--- config.mk ---
export PLATFORM = asap7
export DESIGN_NAME = regfile_write_arbiter
export DESIGN_NICKNAME = d
export VERILOG_FILES = /design/src/rtl/regfile_write_arbiter.sv
export SDC_FILE = /design/constraint.sdc
export NUM_CORES = 1
export LEC_CHECK = 0
export BUFFER_PORTS_ARGS = -buffer_cell BUFx2_ASAP7_75t_R
export CORE_MARGIN = 1
export CORE_UTILIZATION = 40
export CORNER = BC
export CTS_BUF_LIST = BUFx8_ASAP7_75t_R BUFx16f_ASAP7_75t_R
export DETAILED_ROUTE_END_ITERATION = 10
export GPL_TIMING_DRIVEN = 0
export HOLD_SLACK_MARGIN = 5.0
export PLACE_DENSITY = 0.84
export SYNTH_ARGS = -nofsm -noshare
export SYNTH_HDL_FRONTEND = slang
export SYNTH_SLANG_ARGS = --single-unit
--- constraint.sdc ---
# times in ps, capacitances in fF
create_clock -name clock -period 495 [get_ports clock]
set_input_delay 74.25 -clock clock [delete_from_list [all_inputs] [get_ports clock]]
set_output_delay 74.25 -clock clock [all_outputs]
set_load 0.5 [all_outputs]
--- src/rtl/regfile_write_arbiter.sv ---
// Write-port arbiter in front of the register file: post-reset clear sweep,
// core-priority arbitration with bounded debug starvation, x0 suppression.
module regfile_write_arbiter #(
  parameter int ADDR_W     = 6,
  parameter int DATA_W     = 32,
  parameter int NUM_REGS   = 32,
  parameter int STARVE_LIM = 4
) (
  input  logic              clock,
  input  logic              reset,
  input  logic              core_we,
  input  logic [ADDR_W-1:0] core_rd,
  input  logic [DATA_W-1:0] core_wdata,
  output logic              core_stall,
  input  logic              dbg_req,
  input  logic [ADDR_W-1:0] dbg_rd,
  input  logic [DATA_W-1:0] dbg_wdata,
  output logic              dbg_ack,
  output logic              dbg_err,
  output logic              rf_we,
  output logic [ADDR_W-1:0] rf_rd,
  output logic [DATA_W-1:0] rf_wdata,
  output logic              busy
);

  localparam logic [0:0]        ST_CLEAR = 1'b0;
  localparam logic [0:0]        ST_RUN   = 1'b1;
  localparam logic [ADDR_W:0]   NREGS    = (ADDR_W+1)'(NUM_REGS);
  localparam logic [ADDR_W-1:0] LAST_IDX = ADDR_W'(NUM_REGS - 1);
  localparam logic [3:0]        LIM      = 4'(STARVE_LIM);

  logic [0:0]        state;
  logic [ADDR_W-1:0] idx;
  logic [3:0]        starve_cnt;

  logic core_eff, dbg_eff, forced, run, dbg_win, core_win;

  function automatic logic idx_ok(input logic [ADDR_W-1:0] a);
    return (a != '0) && ({1'b0, a} < NREGS);
  endfunction

  always_comb begin
    run      = (state == ST_RUN) && !reset;
    core_eff = core_we && idx_ok(core_rd);
    dbg_eff  = idx_ok(dbg_rd);
    forced   = dbg_req && (starve_cnt == LIM);
    dbg_win  = run && dbg_req && (forced || !core_eff);
    core_win = run && core_eff && !dbg_win;
  end

  always_comb begin
    rf_we      = 1'b0;
    rf_rd      = '0;
    rf_wdata   = '0;
    core_stall = 1'b0;
    dbg_ack    = 1'b0;
    dbg_err    = 1'b0;
    busy       = 1'b0;
    if (reset) begin
      core_stall = 1'b1;
      busy       = 1'b1;
    end else if (state == ST_CLEAR) begin
      rf_we      = 1'b1;
      rf_rd      = idx;
      core_stall = 1'b1;
      busy       = 1'b1;
    end else if (dbg_win) begin
      dbg_ack    = 1'b1;
      core_stall = core_eff;
      if (dbg_eff) begin
        rf_we    = 1'b1;
        rf_rd    = dbg_rd;
        rf_wdata = dbg_wdata;
      end else begin
        dbg_err  = 1'b1;
      end
    end else if (core_win) begin
      rf_we    = 1'b1;
      rf_rd    = core_rd;
      rf_wdata = core_wdata;
    end
  end

  always_ff @(posedge clock) begin
    if (reset) begin
      state      <= ST_CLEAR;
      idx        <= '0;
      starve_cnt <= '0;
    end else if (state == ST_CLEAR) begin
      idx        <= idx + 1'b1;
      starve_cnt <= '0;
      if (idx == LAST_IDX)
        state <= ST_RUN;
    end else begin
      // In RUN a pending request that did not win was necessarily beaten by the core.
      if (!dbg_req || dbg_win)
        starve_cnt <= '0;
      else if (starve_cnt != LIM)
        starve_cnt <= starve_cnt + 1'b1;
    end
  end

endmodule

* Word-level counts from Yosys, hierarchy flattened
Cells that the tools add are included.
Word-level totals: ROM bits 0, latch bits 0, input bits 80, flip-flop bits (word level) 11, logic and storage cells 58, output and inout bits 43, memories kept 0, bits in writable memories 0
Cells by class: div/mod/pow operators 0, $lt $le $gt $ge 2, shift operators 0, reductions and logical operators 18, add/subtract/negate cells 2, muxes and demuxes 29, eq/ne operators 3, multipliers 0, bitwise logic cells 1
Operators by type and width (count):
- two-way mux 32 bit | 5
- two-way mux 6 bit | 5
- two-way mux 1 bit | 19
- < comparator 6 bit (second input constant) | 2
- nonzero test 6 bit | 2
- logical AND 1 bit | 9
- adder 6 x 1 -> 6 bit (second input constant) | 1
- equality test 6 x 5 -> 1 bit (second input constant) | 1
- adder 4 x 1 -> 4 bit (second input constant) | 1
- equality test 4 x 3 -> 1 bit (second input constant) | 1
- zero test 1 bit | 4
- inequality test 4 x 3 -> 1 bit (second input constant) | 1
- OR reduction 3 bit | 1
- logical OR 1 bit | 2
- NOT 1 bit | 1

* Depth between registers and ports, before layout
Gate-level depths: netlist of the first run.
depth after elaboration 12, depth in mapped cells 6, gate-level depth less buffers 5

* Worst setup path before layout of the first run
No wires, ideal clock.
path kind input-to-output, start input core_rd[1], end output rf_we, path buffers 1, data required time 420.8 ps, data arrival time 199.2 ps, path slack 221.6 ps, cell stages on the path 5, cell sequence OR5x1 > NAND3x2 > OA21x2 > BUFx4f > OA31x2
On the way: word-level cells in the longest chain between the ends 12, elaborated cells between the ends (all ways) 14, those cells by class order compare: 1; mux: 4; reduce/logical: 9
Ends and longest elaborated chain:
- from (decl) | line 12 | input logic [ADDR_W-1:0] core_rd,
- < comparator 6 bit or nonzero test 6 bit (tied branches) | line 39 | return (a != '0) && ({1'b0, a} < NREGS);
- logical AND 1 bit * | line 39
- logical AND 1 bit * | line 44 | core_eff = core_we && idx_ok(core_rd);
- zero test 1 bit | line 47 | dbg_win = run && dbg_req && (forced || !core_eff);
- logical OR 1 bit | line 47
- logical AND 1 bit | line 47
- zero test 1 bit | line 48 | core_win = run && core_eff && !dbg_win;
- logical AND 1 bit | line 48
- two-way mux 1 bit | line 77 | end else if (core_win) begin
- two-way mux 1 bit * | line 67 | end else if (dbg_win) begin
- two-way mux 1 bit * | line 62 | end else if (state == ST_CLEAR) begin
- two-way mux 1 bit * | line 59 | if (reset) begin
- to (decl) | line 20 | output logic rf_we,
Every way passes the cells marked *; elsewhere a longest branch is shown, timed or not.

* Worst setup path after layout of the first run
start input reset, end output rf_wdata[15]
On the way: word-level cells in the longest chain between the ends 10, elaborated cells between the ends (all ways) 11, those cells by class mux: 4; reduce/logical: 7
Ends and longest elaborated chain:
- from (decl) | line 10 | input logic reset,
- zero test 1 bit | line 43 | run = (state == ST_RUN) && !reset;
- logical AND 1 bit | line 43
- logical AND 1 bit (2 in a row) | line 47
- zero test 1 bit | line 48
- logical AND 1 bit | line 48
- two-way mux 32 bit | line 77
- two-way mux 32 bit | line 67
- two-way mux 32 bit | line 62
- two-way mux 32 bit * | line 59
- to (decl) | line 22 | output logic [DATA_W-1:0] rf_wdata,
Marked as above.

==> metrics.txt, run 1 <==
outcome complete, no violations; critical path arrival between 200 and 250 ps; Post-CTS Resized 0; Port Buffers 122; post-layout util about 70%; crit path time final ~310 ps; # placed instances 295; RSZ-0062 raised after global routing false; post-synthesis sequential area ratio between 10% and 20%; clk buf depth 2; antenna-violating nets left 0; Worst Setup Path Type in2out; hpwl dp roughly 500 um; Nets approximately 330; Setup crit start kind input pin; most frequent cells in the layout BUFx2, AO22x2, INVx1, DFFHQNx1; CTS tree built; Max Cap Viol 0; crit path capture type primary output; leakage 19.0 nW; critical path fanouts, max 10; WL/cell ~1.9 um; Die W between 8 and 9 um; Power per Cell Area roughly 3600 nW/um2; Initial DRC Count 26; non-filler instance count after layout between 200 and 300; M4 WL 86 um; Area growth, synth to finish 66.5%; CTS Buf Count 3; DR pass1 iterations 4; routed vias roughly 1900; Worst Skew roughly 0.75 ps; Antenna Cells 0; Worst-Margin Slew approximately 43 ps; clock power share just over 40%; gr ovfl total 0; I/O pin count approximately 120; drc violations 0; Setup Viol. Count Final 0; Switching Share a little over a fifth; syn_nets around 210; Core ar. about 39 um2; later-pin clock latency in the skew report roughly 32 ps; Int Power 0.0000768 W; clock net sink count 11; distinct cell type count after synthesis 30; largest net degree at the start of global routing 11; first-pass GRT wire length approximately 870 um; switching pwr about 0.000020 W; clock slew at reported path FFs approximately 8.6 ps; Min-Delay Path Class reg2reg; maximum operating frequency 3200 MHz; M3 WL roughly 230 um; most common cell after layout, fill and taps aside BUFx2; CTS hold repair buffers 0; proportion of layout cells with a drive suffix above 1 between 70% and 80%; Max Transition Viols Final 0; Worst slew margin between 80 and 90%; final WL around 570 um; vias in the first global route 1945; Sequential Power Share between 30% and 40%; Syn Std Cell Area approximately 16 um2; worst vdd ir approximately 1.5 mV; Avg Synthesized Cell Area around 0.13 um2; num rows 23; H-tree levels 1; worst path required time between 400 and 500 ps; Die Area roughly 70 um2; Vias/cell ~6.4; postcts setup bufs 0; Final GP Congestion between 0.5 and 0.6; DRT M2 WL 171 um; final hold violation count 0; synthesis-stage register bit count 11; Die H approximately 8.4 um; crit share post-route 63.1%; YS warnings 1; Synth Instances about 130; GRT Overall Usage between 9 and 10%; Total Neg Setup Slack 0 ps; combinational share of power between 20% and 30%; root buffer cell BUFx8; starting density of the core between 40% and 50%
per-stage QoR:
| stage | hold slack, ps | instance area, um2 | power, W | worst slack [ps] |
|---|---|---|---|---|
| 3_5_place_dp | 48.5 | 26.5 | 0.0000581 | 185 |
| 6_report | 49.0 | 27.1 | 0.0000973 | 183 |
| 2_1_floorplan | 46.1 | 16.3 | 0.0000420 | 222 |
| 4_1_cts | 48.9 | 27.1 | 0.0000973 | 185 |
| 5_1_grt | 50.9 | 27.1 | 0.0000995 | 179 |
| 3_3_place_gp | 48.1 | 26.5 | 0.0000579 | 186 |
critical path, stage by stage:
cell and delay (ps):
BUFx2 15, NOR2x2 16, INVx4 8, OR5x1 43, AND3x2 26, BUFx6f 19, AO22x2 19, BUFx2 14
power by group through the flow:
stage / registers, W / logic, W / clock network, W
detailed placement: 0.0000364 / 0.0000218 / 0
finish: 0.0000356 / 0.0000219 / 0.0000399
CTS: 0.0000356 / 0.0000218 / 0.0000399
floorplan: 0.0000363 / 0.00000578 / 0
global route: 0.0000356 / 0.0000227 / 0.0000411
global placement: 0.0000364 / 0.0000216 / 0
layout make-up:
class,instances,area (um2)
Fill cell,219,12.2
Multi-Input combinational cell,92,11.4
Timing Repair Buffer,122,8.89
Sequential cell,11,3.21
Tap cell,46,1.34
Buffer,9,0.948
Inverter,15,0.700
Clock buffer,3,0.525
Clock inverter,1,0.0437
registers in the layout, summed over array words and instances (netlist names):
register / count
idx: 6
starve_cnt: 4
state: 1
logic make-up after synthesis:
group,count (synthesis),synth area share [%]
AOI/OAI and AO/OA,55,44.6
xor gates and xnor gates,5,4.93
buffers and inverters,24,10.1
DFF,11,19.7
and+or+nand+nor,32,20.6
worst paths after layout:
check,start,to,slack [ps],cells after the start
setup / recovery,reset,rf_wdata[15],183,8
hold / removal,idx[4],idx[4],49,2
setup reg to reg,state,idx[2],339,5
hold reg to reg,idx[4],idx[4],49,2
metal layers:
| layer | up-vias | track usage (%) | part of all wire, % |
|---|---|---|---|
| M3 | 172 | 18.6 | 40 |
| M6 | 0 | 0 | 0 |
| M1 | 744 | - | - |
| M7 | - | 0 | 0 |
| M4 | 77 | 5.87 | 15 |
| M2 | 919 | 18.7 | 30 |
| M5 | 0 | 5.65 | 14 |
synth_stat cells (all sizes together):
| cell type | n | area [um2] |
|---|---|---|
| AO22 | 32 | 4.62 |
| INV | 15 | 0.700 |
| DFFHQN | 11 | 3.21 |
| BUF | 9 | 0.948 |
| AND3 | 8 | 0.714 |
| OA21 | 7 | 0.714 |
| AND2 | 6 | 0.525 |
| OA211 | 6 | 0.700 |
| AO32 | 5 | 0.583 |
| NAND2 | 4 | 0.350 |
| OR5 | 4 | 0.467 |
| XNOR2 | 4 | 0.642 |
| OR3 | 3 | 0.262 |
| AND4 | 2 | 0.219 |
| AO21 | 2 | 0.175 |
| OAI21 | 2 | 0.233 |
| OR4 | 2 | 0.219 |
| NAND3 | 1 | 0.292 |
| NOR2 | 1 | 0.146 |
| NOR3 | 1 | 0.160 |
| OA31 | 1 | 0.219 |
| XOR2 | 1 | 0.160 |
Power figures use the tool's default switching activity.
==> run 2, diff against run 1 <==
--- a/config.mk
+++ b/config.mk
@@ -7,13 +7,13 @@
 export LEC_CHECK = 0
 export BUFFER_PORTS_ARGS = -buffer_cell BUFx2_ASAP7_75t_R
 export CORE_MARGIN = 1
-export CORE_UTILIZATION = 40
+export CORE_UTILIZATION = 35
 export CORNER = BC
 export CTS_BUF_LIST = BUFx8_ASAP7_75t_R BUFx16f_ASAP7_75t_R
 export DETAILED_ROUTE_END_ITERATION = 10
 export GPL_TIMING_DRIVEN = 0
 export HOLD_SLACK_MARGIN = 5.0
-export PLACE_DENSITY = 0.84
+export PLACE_DENSITY = 0.78
 export SYNTH_ARGS = -nofsm -noshare
 export SYNTH_HDL_FRONTEND = slang
 export SYNTH_SLANG_ARGS = --single-unit
==> constraint.sdc (replaced) <==
# times in ps, capacitances in fF
create_clock -name clock -period 285 [get_ports clock]
set_input_delay 42.75 -clock clock [delete_from_list [all_inputs] [get_ports clock]]
set_output_delay 42.75 -clock clock [all_outputs]
set_load 0.5 [all_outputs]
==> run 2 against run 1 <==
Compared with the run above: setup slack worse by 160 ps; register-to-register slack worse by 210 ps; clock power is 79% higher; cell count is 0.67% higher; largest cell class unchanged; highest routed layer unchanged.
==> metrics.txt, run 2 (synthesis results as in run 1) <==
num rows 24 (+4.3%); RSZ-0062 raised after global routing false; Die W 8.82 um (+5.3%); Min-Delay Path Class in2reg; Switching Share 21.7% (+0.71 points); post-route cell area 27.1 um2 (+0.27%); maximum operating frequency about 3800 MHz; hpwl dp 518 um (+2.5%); Place WS 37.9 ps (-148 ps); final hold violation count 0 (unchanged); leakage 19.0 nW (about the same); routed vias 1953 (+2.1%); I/O pin count 123 (unchanged); Total Neg Setup Slack 0 ps (unchanged); Power per Cell Area 6300 nW/um2 (+75%); Die Area 77.7 um2 (+11%); critical path, cell by cell NOR2x2, INVx4, OR5x1, AND3x2, BUFx6f, AO22x2, BUFx2; later-pin clock latency in the skew report 32 ps (about the same); Fillers 271 (+24%); Critical Path Sink rf_wdata[11]; RR Endpoint idx[2]; most frequent cells in the layout BUFx2, AO22x2, INVx1, DFFHQNx1; drc violations 0 (unchanged); CP peak stage delay 43 ps (about the same); Die H 8.82 um (+5.3%); Post-CTS Resized 0 (unchanged); Most flops, register idx; starting density of the core 37.2% (-4.3 points); largest net degree at the start of global routing 11 (unchanged); critical path's slowest cell OR5x1; Worst Skew 0.826 ps (+0.0745 ps); clock slew at reported path FFs 9 ps (about the same); root buffer cell BUFx8; clock power share 41.7% (+0.7 points); DR pass1 iterations 4 (unchanged); Area growth, synth to finish 66.9%; first-pass GRT wire length 874 um (+0.58%); Setup crit start kind flop; Worst-Margin Slew 42.6 ps (+0.105 ps); clk buf depth 2 (unchanged); crit share post-route a little over 90%; Nets 334 (unchanged); proportion of layout cells with a drive suffix above 1 77.1% (+0.40 points); crit path time final approximately 270 ps; Worst slew margin 86.7% (about the same); Max Transition Viols Final 0 (unchanged); gr ovfl total 0 (unchanged); clock net sink count 11 (unchanged); Final GP Congestion 0.607 (+1.8%); H-tree levels 1 (unchanged); CTS hold repair buffers 0 (unchanged); critical path fanouts, max 10 (unchanged); antenna-violating nets left 0 (unchanged); CTS tree built; Crit path depth 7 (-1); critical path arrival 224 ps (-14 ps); fin worst setup slack 18.4 ps (-164 ps); crit path capture type primary output; worst vdd ir 1.72 mV (+14%); Vias/cell 6.49 (+1.5%); Max Cap Viol 0 (unchanged); Antenna Cells 0 (unchanged); combinational share of power 22.2% (-0.3 points); Port Buffers 122 (unchanged); max reg flops 6 (unchanged); r2r setup slk 129 ps (-210 ps); final WL 590 um (+3.0%); # placed instances 297 (+0.68%); Core ar. 43.7 um2 (+11%); vias in the first global route 1765 (-9.3%); RR Startpoint state; Top Family by Delay on Critical Path simple AND/OR/NAND/NOR gates; most common cell after layout, fill and taps aside BUFx2; switching pwr 0.0000372 W (+82%); Setup Viol. Count Final 0 (unchanged); crit path buf inv count 3 (-1); worst path required time 242 ps (-179 ps); Int Power 0.000134 W (+74%); WL/cell 1.96 um (+2.3%); Worst Setup Path Type reg2out; postcts setup bufs 0 (unchanged); GRT Overall Usage 8.97% (-0.92 points); Reg2Reg Depth 5 (unchanged); crit path from state; CTS Buf Count 3 (unchanged); Initial DRC Count 31 (+19%); non-filler instance count after layout 301 (+0.67%); biggest regs idx (6), starve_cnt (4), state (1); placed inst area 26.6 um2 (+0.22%); Sequential Power Share 36.1% (-0.4 points); outcome complete, no violations
-- run 2: cell type report --
cell class / count / area (um2) / area share (%)
Multi-Input combinational cell: 92 / 11.4 / 42.0
Timing Repair Buffer: 122 / 8.89 / 32.8
Sequential cell: 11 / 3.21 / 11.8
Tap cell: 48 / 1.40 / 5.16
Buffer: 9 / 0.948 / 3.49
Inverter: 15 / 0.700 / 2.58
Clock buffer: 3 / 0.525 / 1.93
Clock inverter: 1 / 0.0583 / 0.215
-- run 2: per-layer routing --
metal	vias up	share of wire, %	GRT usage, %	routed length, um
M5	0	12	5.18	72
M3	195	40	16.3	237
M4	75	18	5.69	104
M6	0	0	0	0
M2	939	30	17.2	175
M7	-	0	0	0
M1	744	-	-	-
-- run 2: power by group through the flow --
stage / clock network (W) / registers, W / logic (W)
6_report: 0.0000713 / 0.0000617 / 0.0000379
5_1_grt: 0.0000741 / 0.0000617 / 0.0000395
4_1_cts: 0.0000717 / 0.0000617 / 0.0000380
3_5_place_dp: 0 / 0.0000631 / 0.0000379
3_3_place_gp: 0 / 0.0000631 / 0.0000375
2_1_floorplan: 0 / 0.0000630 / 0.0000100
-- run 2: worst reg2reg max path, delay by kind of cell (launching register included) --
family                    cells  stage delay [ps]
DFF                           1               43
buffers and inverters         2               40
and+or+nand+nor               2               42
xor gates and xnor gates      1               23
-- run 2: how the worst min path moves through the flow --
stage,endpoint,depth (start not counted),from
floorplan,idx[4],2,idx[4]
global placement,idx[4],2,idx[4]
detailed placement,idx[4],2,idx[4]
CTS,state,3,reset
global route,state,3,reset
finish,state,3,reset
-- run 2: metrics by stage --
stage / utilization, % / hold slack [ps] / power (W)
2_1_floorplan: - / 46.1 / 0.0000730
3_3_place_gp: 60.7 / 48.5 / 0.000101
3_5_place_dp: 60.7 / 48.7 / 0.000101
4_1_cts: 62.0 / 31.0 / 0.000171
5_1_grt: 62.0 / 31.6 / 0.000175
6_report: 62.0 / 30.8 / 0.000171
==> run 3, diff against run 2 <==
--- a/config.mk
+++ b/config.mk
@@ -6,14 +6,15 @@
 export NUM_CORES = 1
 export LEC_CHECK = 0
 export BUFFER_PORTS_ARGS = -buffer_cell BUFx2_ASAP7_75t_R
+export CORE_ASPECT_RATIO = 1.1
 export CORE_MARGIN = 1
-export CORE_UTILIZATION = 35
+export CORE_UTILIZATION = 31
 export CORNER = BC
 export CTS_BUF_LIST = BUFx8_ASAP7_75t_R BUFx16f_ASAP7_75t_R
 export DETAILED_ROUTE_END_ITERATION = 10
 export GPL_TIMING_DRIVEN = 0
 export HOLD_SLACK_MARGIN = 5.0
-export PLACE_DENSITY = 0.78
+export PLACE_DENSITY = 0.71
 export SYNTH_ARGS = -nofsm -noshare
 export SYNTH_HDL_FRONTEND = slang
 export SYNTH_SLANG_ARGS = --single-unit
==> run 3 against run 2 <==
Compared with the run above: count of clock-buffer cells in the layout did not move; critical path depth is the same; total power down 0.63%; sequential share of layout area is 0.069 points lower; clock power shrank 2%; setup slack improved by 1.7 ps; flip-flop and latch count is the same; non-clock buffer count is the same; via count down 5.0%; die area is 9.9% higher; sequential power barely moved; wire length fell by 3.9%; critical path type unchanged; largest power group unchanged; highest routed layer unchanged.
==> metrics.txt, run 3 (synthesis results as in run 1) <==
starting density of the core 32.5% (-4.7 points); Most flops, register idx; RSZ-0062 raised after global routing false; first-pass GRT wire length 848 um (-3.0%); critical path arrival 222 ps (-2 ps); Port Buffers 122 (unchanged); CTS tree built; crit path capture type primary output; CTS Buf Count 3 (unchanged); post-layout util 54.6% (-7.4 points); hpwl dp 499 um (-3.7%); Sequential Power Share 36.4% (+0.3 points); Max Transition Viols Final 0 (unchanged); Die Area 85.4 um2 (+9.9%); Reg2Reg Depth 5 (unchanged); Final GP Congestion 0.573 (-5.7%); crit path time final 265 ps (-1.71 ps); Initial DRC Count 18 (-42%); CTS hold repair buffers 0 (unchanged); routed vias 1856 (-5.0%); DRT M2 WL 201 um (+15%); proportion of layout cells with a drive suffix above 1 76.7% (-0.40 points); Min-Delay Path Class in2reg; Vias/cell 6.05 (-6.8%); Area growth, synth to finish 67.9%; switching pwr 0.0000364 W (-2.1%); Switching Share 21.4% (-0.33 points); Int Power 0.000133 W (-0.22%); Power per Cell Area 6220 nW/um2 (-1.2%); Setup crit start kind flop; biggest regs idx (6), starve_cnt (4), state (1); Core ar. 50.0 um2 (+14%); Die W 8.90 um (+1.0%); Setup Viol. Count Final 0 (unchanged); clock slew at reported path FFs 8 ps (about the same); most common cell after layout, fill and taps aside BUFx2; Antenna Cells 0 (unchanged); final WL 567 um (-3.9%); DR pass1 iterations 4 (unchanged); GRT Overall Usage 7.77% (-1.2 points); gr ovfl total 0 (unchanged); outcome complete, no violations; non-filler instance count after layout 307 (+2.0%); Die H 9.59 um (+8.8%); I/O pin count 123 (unchanged); later-pin clock latency in the skew report 32 ps (about the same); Max Cap Viol 0 (unchanged); critical path fanouts, max 10 (unchanged); M3 WL 219 um (-7.6%); crit share post-route 93.0% (-0.60 points); vias in the first global route 1755 (-0.57%); Fin Hold WS 31.4 ps (+0.684 ps); Post-CTS Resized 0 (unchanged); Worst Setup Path Type reg2out; Nets 334 (unchanged); worst vdd ir 2.74 mV (+59%); Total Neg Setup Slack 0 ps (unchanged); Worst Skew 1.17 ps (+0.348 ps); largest net degree at the start of global routing 11 (unchanged); max reg flops 6 (unchanged); maximum operating frequency 3770 MHz (+0.65%); clock power share 41.3% (-0.4 points); leakage 19.0 nW (about the same); combinational share of power 22.3% (about the same); Worst-Margin Slew 43.7 ps (+1.12 ps); final hold violation count 0 (unchanged); clk buf depth 2 (unchanged); # placed instances 303 (+2.0%); root buffer cell BUFx8; WL/cell 1.85 um (-5.8%); postcts setup bufs 0 (unchanged); M4 WL 99 um (-4.8%); H-tree levels 1 (unchanged); num rows 27 (+13%); worst path required time 242 ps (about the same); drc violations 0 (unchanged); most frequent cells in the layout BUFx2, AO22x2, INVx1, DFFHQNx1; Worst Hold Depth 3 (unchanged); clock net sink count 11 (unchanged); antenna-violating nets left 0 (unchanged); Worst slew margin 86.3% (-0.35 points)
[run 3: cell count changes in the layout (fill, tap and decap cells not counted)]
cell	before	now
INVx1	14	15
INVx2	1	0
[run 3: metrics by stage]
step | total power, W | area (um2) | worst slack (ps)
6_report | 0.000170 | 27.3 | 20.1
4_1_cts | 0.000170 | 27.3 | 19.9
5_1_grt | 0.000174 | 27.3 | 12.2
3_5_place_dp | 0.000101 | 26.7 | 38.2
3_3_place_gp | 0.000101 | 26.7 | 38.8
2_1_floorplan | 0.0000730 | 16.3 | 74.6
[run 3: cell type report]
type	count	area, um2
Multi-Input combinational cell	92	11.4
Fill cell	294	22.7
Sequential cell	11	3.21
Clock buffer	3	0.525
Buffer	9	0.948
Tap cell	54	1.57
Timing Repair Buffer	122	8.89
Clock inverter	1	0.0437
Inverter	15	0.700
[run 3: worst paths after layout]
path | from | endpoint | slack [ps]
setup / recovery | state | rf_wdata[25] | 20
hold reg to reg | idx[4] | idx[4] | 49
hold / removal | reset | state | 31
setup reg to reg | state | idx[2] | 130
[run 3: power by group through the flow]
stage / logic [W] / registers, W / clock network (W)
after detailed placement: 0.0000379 / 0.0000632 / 0
after floorplan: 0.0000100 / 0.0000630 / 0
after CTS: 0.0000380 / 0.0000618 / 0.0000704
after global routing: 0.0000396 / 0.0000618 / 0.0000727
after global placement: 0.0000377 / 0.0000632 / 0
final: 0.0000380 / 0.0000618 / 0.0000701
[run 3: routing by layer]
layer / share of wire, % / vias to the layer above / GRT usage, %
M7: 0 / - / 0
M6: 0 / 0 / 0
M5: 8.3 / 0 / 2.92
M4: 17 / 52 / 4.11
M3: 39 / 161 / 14.2
M2: 35 / 899 / 16.9
M1: - / 744 / -
[run 3: critical path: stages, from the launching register on]
cell and delay (ps):
DFFHQNx1 42, NOR2x2 18, INVx4 8, OR5x1 43, AND3x2 27, BUFx6f 19, AO22x2 19, BUFx2 13
